### config.mk
export PLATFORM = ihp-sg13g2
export DESIGN_NAME = sw_symbol_conditioner
export DESIGN_NICKNAME = d
export VERILOG_FILES = /design/src/rtl/sw_symbol_conditioner.sv
export SDC_FILE = /design/constraint.sdc
export NUM_CORES = 1
export LEC_CHECK = 0
export BUFFER_PORTS_ARGS = -buffer_cell sg13g2_buf_4
export CORE_MARGIN = 18
export CORE_UTILIZATION = 40
export CTS_CLUSTER_DIAMETER = 60
export DETAILED_ROUTE_END_ITERATION = 7
export PLACE_DENSITY = 0.64
export SYNTH_ARGS = -nofsm -noshare
export SYNTH_HDL_FRONTEND = slang
export SYNTH_SLANG_ARGS = --single-unit
### constraint.sdc
create_clock -name clk -period 1.47 [get_ports clk]
set_input_delay 0.294 -clock clk [delete_from_list [all_inputs] [get_ports clk]]
set_output_delay 0.294 -clock clk [all_outputs]
set_load 0.01 [all_outputs]
### src/rtl/sw_symbol_conditioner.sv
// Switch front end: synchronise and debounce four symbol switches, reject
// multi-switch presses, and present each accepted press once via valid/ack.
module sw_symbol_conditioner #(
    parameter int DEBOUNCE_CYCLES = 1000000,
    parameter int CNT_W           = 20
) (
    input  logic       clk,
    input  logic       reset,
    input  logic [3:0] sw_in,
    input  logic       sym_ack,
    output logic       sym_valid,
    output logic       sym_x,
    output logic       sym_y,
    output logic       sym_err,
    output logic       busy
);

    // Handshake: sym_valid rises with sym_x/sym_y already stable and all three
    // stay frozen until the edge where sym_ack=1 is seen; that edge drops
    // sym_valid. sym_ack is ignored whenever sym_valid=0.

    typedef enum logic [1:0] {
        IDLE  = 2'd0,
        VALID = 2'd1,
        HOLD  = 2'd2
    } state_t;

    localparam logic [CNT_W-1:0] CNT_LAST = CNT_W'(DEBOUNCE_CYCLES - 1);

    state_t           state;
    state_t           next_state;
    logic [3:0]       s1;
    logic [3:0]       s2;
    logic [3:0]       cand;
    logic [3:0]       stable;
    logic [CNT_W-1:0] cnt;
    logic             one_hot;
    logic             multi;
    logic             valid_d;
    logic             x_d;
    logic             y_d;
    logic             err_d;

    always_ff @(posedge clk) begin
        if (reset) begin
            s1     <= 4'd0;
            s2     <= 4'd0;
            cand   <= 4'd0;
            stable <= 4'd0;
            cnt    <= '0;
        end else begin
            s1 <= sw_in;
            s2 <= s1;
            if (s2 != cand) begin
                cand <= s2;
                cnt  <= '0;
            end else if (cnt != CNT_LAST) begin
                cnt <= cnt + CNT_W'(1);
            end else begin
                stable <= cand;
            end
        end
    end

    // A single set bit is a legal press; anything more is a chord.
    assign one_hot = (stable != 4'd0) && ((stable & (stable - 4'd1)) == 4'd0);
    assign multi   = (stable != 4'd0) && !one_hot;

    always_ff @(posedge clk) begin
        if (reset) begin
            state     <= IDLE;
            sym_valid <= 1'b0;
            sym_x     <= 1'b0;
            sym_y     <= 1'b0;
            sym_err   <= 1'b0;
        end else begin
            state     <= next_state;
            sym_valid <= valid_d;
            sym_x     <= x_d;
            sym_y     <= y_d;
            sym_err   <= err_d;
        end
    end

    always_comb begin
        next_state = state;
        case (state)
            IDLE: begin
                if (one_hot) begin
                    next_state = VALID;
                end else if (multi) begin
                    next_state = HOLD;
                end
            end
            VALID: begin
                if (sym_ack) begin
                    next_state = (stable != 4'd0) ? HOLD : IDLE;
                end
            end
            HOLD: begin
                if (stable == 4'd0) begin
                    next_state = IDLE;
                end
            end
            default: next_state = IDLE;
        endcase
    end

    always_comb begin
        valid_d = sym_valid;
        x_d     = sym_x;
        y_d     = sym_y;
        err_d   = 1'b0;
        case (state)
            IDLE: begin
                if (one_hot) begin
                    valid_d = 1'b1;
                    x_d     = stable[3] | stable[2];
                    y_d     = stable[1] | stable[3];
                end else if (multi) begin
                    err_d = 1'b1;
                end
            end
            VALID: begin
                if (sym_ack) begin
                    valid_d = 1'b0;
                end
            end
            default: ;
        endcase
    end

    assign busy = (state != IDLE);

endmodule

==> run metrics, run 1 <==
main combinational cell family by area after synthesis simple AND/OR/NAND/NOR gates; Final nets 269; XOR/XNOR Fraction of Synth Area 0.0767; critical path launch point type flop; max frequency 771 MHz; fin util 0.491; Post-CTS Repair Setup Buffers 0; critical path's largest stage delay 330 ps; status completed; drt total wl 4510 um; Critical R2R Launch cnt[1]$_SDFFE_PP0P_; Initial Util 0.419; number of antenna violations at the first check in global routing 0; worst slew pin tran 355 ps; clock buffer depth 2; layout cell share with drive strength beyond 1 0.0902; final hold vios 0; worst hold path class in2reg; via count 1387; cells after synthesis 200; Critical Path AT 1400 ps; fin. max-slew vios 0; clk slew on worst S/H paths 50 ps; Required @ worst endpoint 1570 ps; Yosys reg bits 42; post-route cell area 4210 sq um; pin count of the biggest net entering global routing 9; grt ovf 0; Placer Congestion 0.463; period utilization 0.883; maximum vdd ir drop 2400 uV; Critical Path Fanout Max 8; crit path capture type flop; Placed Area 4050 sq um; Ports 12; Buf/Inv on CP 0; post-DP HPWL 3250 um; PostCTS Resize Cnt 0; CTS H-tree lvls 3; synth top area cells dfrbpq_1, xor2_1, a21oi_1; setup slack, reg-to-reg 170 ps; max_cap viols 0; hold depth 2; initial drt markers 92; Final ANT Viol Nets 0; R2R cell count 5; endpoints failing setup 0; Cell Pwr Density 504 nW/um^2; Netlist cell types 28; post-synthesis simple-gate area fraction 0.236; Root Driver buf_4; worst hold start reset; max-fanout violation count 0; Placeable Area 8580 sq um; Total Neg Setup Slack 0 ps; synth warn 1; number of buffers created by CTS 9; first-pass GRT wire length 7560 um; Seq/Total Area, Yosys 0.572; CTS sink cnt 42; Site Rows 24; layout filler cell count 497; cts hold-fix bufs 0; commonest cells in the netlist dfrbpq_1, a21oi_1, nor2_1; Via density 5.21; Die W 131 um; Max transition margin 0.858; Worst Hold Path EP s1[3]$_SDFF_PP0_; area delta synth->final 17.0%; slowest CP cell nor4_2; post-synthesis mux area share 0; Setup CP Type reg2reg; Synth top area share 0.572; crit-path most repeated cell nand4_1; largest area contributor in the netlist dfrbpq_1; Netlist Area Pre-Place 3600 sq um; Tmin final 1300 ps; # diodes 0; Port-buffer cells 11; Compound-Gate Fraction of Synth Area 0.0837; drt pass-1 iters 4; CTS tree built; Clock Latency Late Sink 220 ps; DRC 0; GR Util All Layers 0.0392; most frequent cell after synthesis dfrbpq_1; CP Cell Sequence nand4_1, nor4_2, nand4_1, xor2_1, nor2_1; reg2reg end cnt[19]$_SDFFE_PP0P_; Setup Skew 4.23 ps; # Taps 0; number of global-route vias before repair 1412; Die Area 17100 sq um; Multi-input gate area 1430 sq um; Primary FF master, synth dfrbpq_1; chip height 131 um; routed len/inst 17.0 um; RSZ-0062 raised after global routing false; Reg area 2060 sq um; syn_area_per_cell 18.0 sq um; total leakage power 288 nW; Crit path max-delay family simple AND/OR/NAND/NOR gates
==> routing by layer <==
layer   vias to the layer above  global-route usage  wire (um)
Metal1                      801                   -          -
Metal2                      570              0.0925       2350
Metal3                       16              0.0650       2030
Metal4                        0             0.00274        130
Metal5                        -                   0          0
==> final cells by class <==
class,count,share of cell area
Sequential cell,42,0.489
Multi-Input combinational cell,140,0.339
Tie cell,42,0.0724
Timing Repair Buffer,18,0.0500
Clock buffer,9,0.0310
Inverter,9,0.0116
Clock inverter,6,0.00776
==> worst register-to-register path, delay by kind of cell, from the launching register on <==
kind / cells / stage delay [ps]
DFF: 1 / 240
xor gates and xnor gates: 1 / 130
and+or+nand+nor: 4 / 810
==> worst max path at each step <==
stage                   startpoint              endpoint  slack [ps]  cells past startpoint
2_1_floorplan  cnt[1]$_SDFFE_PP0P_  cnt[16]$_SDFFE_PP0P_         330                      5
3_3_place_gp   cnt[1]$_SDFFE_PP0P_  cnt[18]$_SDFFE_PP0P_         220                      5
3_5_place_dp   cnt[1]$_SDFFE_PP0P_  cnt[19]$_SDFFE_PP0P_         150                      5
4_1_cts        cnt[1]$_SDFFE_PP0P_  cnt[19]$_SDFFE_PP0P_         130                      5
5_1_grt        cnt[1]$_SDFFE_PP0P_  cnt[18]$_SDFFE_PP0P_           6                      5
6_report       cnt[1]$_SDFFE_PP0P_  cnt[19]$_SDFFE_PP0P_         170                      5
==> placed cells by master (no fill, tap or decap), drive strengths merged <==
| master | instances |
|---|---|
| dfrbpq | 42 |
| tiehi | 42 |
| buf | 27 |
| a21oi | 18 |
| nor2 | 17 |
| inv | 15 |
| nand2 | 13 |
| nor2b | 12 |
| xor2 | 12 |
| nand4 | 8 |
| o21ai | 8 |
| nand3 | 7 |
| xnor2 | 7 |
| nor3 | 7 |
| nand2b | 5 |
| or2 | 5 |
| nor4 | 5 |
| and3 | 3 |
| and2 | 3 |
| and4 | 2 |
| or3 | 2 |
| a221oi | 2 |
| a21o | 2 |
| nand3b | 1 |
| a22oi | 1 |
==> flip-flops by register name, indices dropped and copies added, names as in the netlist <==
register	count
cnt	20
cand	4
s1	4
s2	4
stable	4
state	2
sym_err	1
sym_valid	1
sym_x	1
sym_y	1
==> power by group <==
part | internal (mW) | switching [mW] | total, mW
Clock | 0.237 | 0.261 | 0.498
Sequential | 1.56 | 0.00660 | 1.57
Combinational | 0.0226 | 0.0343 | 0.0570
Total | 1.82 | 0.302 | 2.12
==> logic make-up (layout without fill, tap and decap cells) <==
kind of cell              after synthesis  after routing
other                                   1             42
DFF                                    42             42
and+or+nand+nor                        90             90
xor gates and xnor gates               19             19
AOI/OAI and AO/OA                      31             31
buffers and inverters                  17             42
==> stage by stage <==
stage | setup slack [ps] | cells | power [mW] | hold slack, ps
floorplan | 329 | 241 | 1.62 | 246
global placement | 222 | 251 | 1.64 | 247
detailed placement | 151 | 251 | 1.64 | 250
CTS | 131 | 266 | 2.15 | 204
global route | 5.83 | 266 | 2.20 | 192
finish | 173 | 266 | 2.12 | 219
Power figures use the tool's default switching activity.
==> inputs of run 2 (changes only) <==
--- a/config.mk
+++ b/config.mk
@@ -5,12 +5,13 @@
 export SDC_FILE = /design/constraint.sdc
 export NUM_CORES = 1
 export LEC_CHECK = 0
-export BUFFER_PORTS_ARGS = -buffer_cell sg13g2_buf_4
 export CORE_MARGIN = 18
 export CORE_UTILIZATION = 40
 export CTS_CLUSTER_DIAMETER = 60
 export DETAILED_ROUTE_END_ITERATION = 7
-export PLACE_DENSITY = 0.64
+export DONT_BUFFER_PORTS = 1
+export HOLD_SLACK_MARGIN = 0.05
+export PLACE_DENSITY = 0.62
 export SYNTH_ARGS = -nofsm -noshare
 export SYNTH_HDL_FRONTEND = slang
 export SYNTH_SLANG_ARGS = --single-unit
==> run 2 against run 1 <==
  * Worst setup slack got worse by 22 ps
  * Clock power up 0.8%
  * Sequential cell count did not move
  * First-iteration DRC count fell by 35%
  * Routed wire length grew 4.3%
  * Final area is 4.3% lower
  * Sequential power about the same
  * Critical path depth stayed put
  * Largest power group unchanged
==> run metrics, run 2 (synthesis gave the netlist of run 1 again) <==
status completed; maximum vdd ir drop 3860 uV (+61%); Required @ worst endpoint 1580 ps (about the same); post-DP HPWL 3340 um (+3.0%); max-fanout violation count 0 (unchanged); Critical Path AT 1430 ps (+30 ps); clk slew on worst S/H paths 50 ps (about the same); most flop-heavy register cnt; # Taps 0 (unchanged); Placeable Area 8580 sq um (unchanged); Min Hold Slack 117 ps (-103 ps); worst hold start reset; dpl ws 151 ps (-0.0950 ps); Critical R2R Launch cnt[1]$_SDFFE_PP0P_; Cell Pwr Density 523 nW/um^2 (+3.9%); # diodes 0 (unchanged); total leakage power 293 nW (+1.8%); Setup Skew 5.48 ps (+1.25 ps); period utilization 0.897 (+0.0147); number of buffers created by CTS 9 (unchanged); max frequency 758 MHz (-1.6%); CTS H-tree lvls 3 (unchanged); Port-buffer cells 0 (-11); Setup CP Type reg2reg; Clock Latency Late Sink 230 ps (about the same); Tmin final 1320 ps (+21.6 ps); first-pass GRT wire length 7770 um (+2.8%); number of antenna violations at the first check in global routing 0 (unchanged); Worst Hold Path EP stable[1]$_SDFFE_PP0P_; pin count of the biggest net entering global routing 24 (+15); DRC 0 (unchanged); RSZ-0062 raised after global routing false; final worst slack 151 ps (-21.6 ps); placed cells 237 (-5.6%); DR WL Metal4 23 um (-82%); Metal2 wire length 2640 um (+12%); Ports 12 (unchanged); Placer Congestion 0.456 (-1.5%); Root Driver buf_4; endpoints failing setup 0 (unchanged); drt total wl 4710 um (+4.3%); initial drt markers 60 (-35%); layout cell share with drive strength beyond 1 0.0516 (-0.0386); Site Rows 24 (unchanged); GR Util All Layers 0.0407 (+0.00158); PostCTS Resize Cnt 0 (unchanged); via count 1335 (-3.7%); max_cap viols 0 (unchanged); Final ANT Viol Nets 0 (unchanged); hold depth 1 (-1); Max transition margin 0.856 (-0.00223); Die W 131 um (unchanged); crit path capture type flop; Critical Path Fanout Max 8 (unchanged); commonest cells after routing, fill and taps aside dfrbpq_1, tiehi, a21oi_1; chip height 131 um (unchanged); R2R cell count 5 (unchanged); final cell count without fillers 252 (-5.3%); worst slew pin tran 361 ps (+5.59 ps); Metal3 wire len 2040 um (+0.64%); fin. max-slew vios 0 (unchanged); CTS tree built; number of flip-flops in the largest register 20 (unchanged); drt pass-1 iters 4 (unchanged); clock buffer depth 2 (unchanged); number of global-route vias before repair 1312 (-7.1%); worst hold path class in2reg; setup slack, reg-to-reg 150 ps (-20 ps); area delta synth->final 12.0%; Initial Util 0.419 (unchanged); Die Area 17100 sq um (unchanged); routed len/inst 18.7 um (+10%); reg2reg end cnt[19]$_SDFFE_PP0P_; Via density 5.30 (+1.6%); Total Neg Setup Slack 0 ps (unchanged); grt ovf 0 (unchanged); CTS sink cnt 42 (unchanged); critical path launch point type flop; fin util 0.470 (-0.0212); Final nets 255 (-5.2%); final hold vios 0 (unchanged)
## run 2: cell types whose count changed in the layout (fill, tap and decap cells not counted), sizes merged
cell and change:
buf -14
## run 2: worst max-delay path by stage
| stage | to | startpoint | slack [ps] | cells after the start |
|---|---|---|---|---|
| after floorplan | cnt[16]$_SDFFE_PP0P_ | cnt[1]$_SDFFE_PP0P_ | 330 | 5 |
| after global placement | cnt[17]$_SDFFE_PP0P_ | cnt[1]$_SDFFE_PP0P_ | 200 | 5 |
| after detailed placement | cnt[19]$_SDFFE_PP0P_ | cnt[1]$_SDFFE_PP0P_ | 150 | 5 |
| after CTS | cnt[16]$_SDFFE_PP0P_ | cnt[1]$_SDFFE_PP0P_ | 140 | 5 |
| after global routing | cnt[19]$_SDFFE_PP0P_ | cnt[1]$_SDFFE_PP0P_ | 20 | 5 |
| final | cnt[19]$_SDFFE_PP0P_ | cnt[1]$_SDFFE_PP0P_ | 150 | 5 |
## run 2: final cells by class
| cell class | instances | area, sq um |
|---|---|---|
| fillers | 520 | 4550 |
| flip-flops and latches | 42 | 2060 |
| multi-input cells | 140 | 1430 |
| tie cells | 42 | 305 |
| clock buffers | 9 | 131 |
| inverters | 9 | 49.0 |
| clock inverters | 6 | 32.7 |
| repair buffers | 4 | 29.0 |
## run 2: where the power goes
part	internal [mW]	total [mW]	switching [mW]
clock	0.237	0.502	0.264
combinational	0.0141	0.0412	0.0271
sequential	1.56	1.57	0.00646
## run 2: through the flow
stage,area [sq um],power [mW]
floorplan,3900,1.62
global placement,3870,1.63
detailed placement,3870,1.63
CTS,4030,2.13
global route,4030,2.19
finish,4030,2.11
## run 2: metal layers
metal,vias to the layer above,part of all wire,track usage
Metal2,555,0.56,0.103
Metal5,-,0,0
Metal1,770,-,-
Metal4,0,0.0049,0
Metal3,10,0.43,0.0648
## run 2: what timing repair did
item | in CTS | in global routing
setup buffers | 0 | 0
hold buffers | 0 | 0
endpoints found under the hold margin | 0 | 0
setup endpoints to repair | 0 | 1
## run 2: critical path: stages (launching register included)
cell and delay [ps]:
dfrbpq_1 230, nand4_1 230, nor4_2 340, nand4_1 210, xor2_1 130, nor2_1 60
==> inputs of run 3 (changes only) <==
--- a/config.mk
+++ b/config.mk
@@ -5,7 +5,7 @@
 export SDC_FILE = /design/constraint.sdc
 export NUM_CORES = 1
 export LEC_CHECK = 0
-export CORE_MARGIN = 18
+export CORE_MARGIN = 24
 export CORE_UTILIZATION = 40
 export CTS_CLUSTER_DIAMETER = 60
 export DETAILED_ROUTE_END_ITERATION = 7
==> run 3 against run 2 <==
  * Clock skew barely moved
  * Sequential cell count did not move
  * Register-to-register slack is essentially flat
  * Final area is the same
  * Die area grew 19%
  * Cell count unchanged
  * Clock power barely moved
  * Highest routed layer unchanged
==> run metrics, run 3 (synthesis gave the netlist of run 1 again) <==
clock buffer depth 2 (unchanged); RSZ-0062 raised after global routing false; Ports 12 (unchanged); Final ANT Viol Nets 0 (unchanged); Via density 5.17 (-2.5%); slowest CP cell nor4_2; period utilization 0.907 (+0.00995); # Taps 0 (unchanged); number of antenna violations at the first check in global routing 0 (unchanged); layout filler cell count 526 (+1.2%); worst slew pin tran 336 ps (-24.7 ps); commonest cells after routing, fill and taps aside dfrbpq_1, tiehi, a21oi_1; Multi-input gate area 1430 sq um (unchanged); endpoints failing setup 0 (unchanged); Root Driver buf_4; initial drt markers 67 (+12%); max-fanout violation count 0 (unchanged); Final Power 2.11 mW (about the same); critical path's largest stage delay 360 ps (+20 ps); grt ovf 0 (unchanged); via count 1302 (-2.5%); Metal2 wire length 2430 um (-8.0%); Tmin final 1330 ps (+14.6 ps); clk slew on worst S/H paths 50 ps (about the same); max frequency 750 MHz (-1.1%); # diodes 0 (unchanged); Critical Path Fanout Max 8 (unchanged); final hold vios 0 (unchanged); Post-CTS Repair Setup Buffers 0 (unchanged); number of buffers created by CTS 9 (unchanged); CP Cell Sequence nand4_1, nor4_2, nand4_1, xor2_1, nor2_1; Critical Path AT 1440 ps (about the same); CTS tree built; GR Util All Layers 0.0346 (-0.00609); max_cap viols 0 (unchanged); most flop-heavy register cnt; number of flip-flops in the largest register 20 (unchanged); Cell Pwr Density 523 nW/um^2 (about the same); Site Rows 24 (unchanged); Die W 143 um (+9.2%); Reg area 2060 sq um (unchanged); chip height 143 um (+9.2%); cts hold-fix bufs 0 (unchanged); total leakage power 293 nW (-0.13%); Placeable Area 8580 sq um (unchanged); Setup Skew 5.34 ps (-0.141 ps); final cell count without fillers 252 (unchanged); fin. max-slew vios 0 (unchanged); post-DP HPWL 3170 um (-5.0%); Clock Latency Late Sink 230 ps (about the same); first-pass GRT wire length 7740 um (-0.36%); CTS H-tree lvls 3 (unchanged); Metal3 wire len 2050 um (about the same); status completed; PostCTS Resize Cnt 0 (unchanged); Final nets 255 (unchanged); worst hold path class in2reg; placed cells 237 (unchanged); DR WL Metal4 26 um (+13%); routed len/inst 17.8 um (-4.4%); DRC 0 (unchanged); Setup CP Type reg2reg; Initial Util 0.419 (unchanged); post-route cell area 4030 sq um (unchanged); crit-path most repeated cell nand4_1; CTS sink cnt 42 (unchanged); Required @ worst endpoint 1570 ps (about the same); Die Area 20400 sq um (+19%); Placed Area 3870 sq um (unchanged); Port-buffer cells 0 (unchanged); pin count of the biggest net entering global routing 24 (unchanged); Total Neg Setup Slack 0 ps (unchanged); maximum vdd ir drop 4340 uV (+12%); Max transition margin 0.866 (+0.00985); layout cell share with drive strength beyond 1 0.0516 (unchanged); drt total wl 4500 um (-4.4%); area delta synth->final 12.0% (unchanged); Placer Congestion 0.456 (unchanged); fin util 0.470 (unchanged); drt pass-1 iters 4 (unchanged); crit path capture type flop; number of global-route vias before repair 1358 (+3.5%); critical path launch point type flop
## run 3: per-layer routing
metal   track usage  up-vias  share of wire
Metal1            -      774              -
Metal2       0.0847      524           0.54
Metal3       0.0570        4           0.45
Metal4            0        0         0.0058
Metal5            0        -              0
## run 3: cell type report
class,instances,area share
inverter,9,0.0122
tie,42,0.0756
timing repair buffer,4,0.00720
clock inverter,6,0.00810
sequential,42,0.511
clock buffer,9,0.0324
multi-input combinational,140,0.354
## run 3: path summary, 6_finish.rpt
path                                     startpoint                      to  slack, ps  depth (start not counted)
worst max-delay path            cnt[1]$_SDFFE_PP0P_    cnt[16]$_SDFFE_PP0P_        140                          5
worst min-delay path                          reset  sym_valid$_SDFFE_PP0P_        120                          1
worst max register to register  cnt[1]$_SDFFE_PP0P_    cnt[16]$_SDFFE_PP0P_        140                          5
worst min register to register     s1[2]$_SDFF_PP0_        s2[2]$_SDFF_PP0_        260                          1
## run 3: critical path: cells and delay by family (launching register included)
| family | cells | cell delay, ps |
|---|---|---|
| xor+xnor | 1 | 130 |
| simple gates | 4 | 840 |
| flops | 1 | 240 |
## run 3: metrics by stage
stage	setup slack [ps]	hold WS, ps
floorplan	329	246
global placement	206	246
detailed placement	165	247
CTS	116	112
global route	14.3	93.4
finish	137	115
## run 3: power by group
| group | internal (mW) | total, mW | switching [mW] |
|---|---|---|---|
| Clock | 0.237 | 0.501 | 0.264 |
| Combinational | 0.0141 | 0.0411 | 0.0270 |
| Sequential | 1.56 | 1.57 | 0.00637 |
| Total | 1.81 | 2.11 | 0.297 |
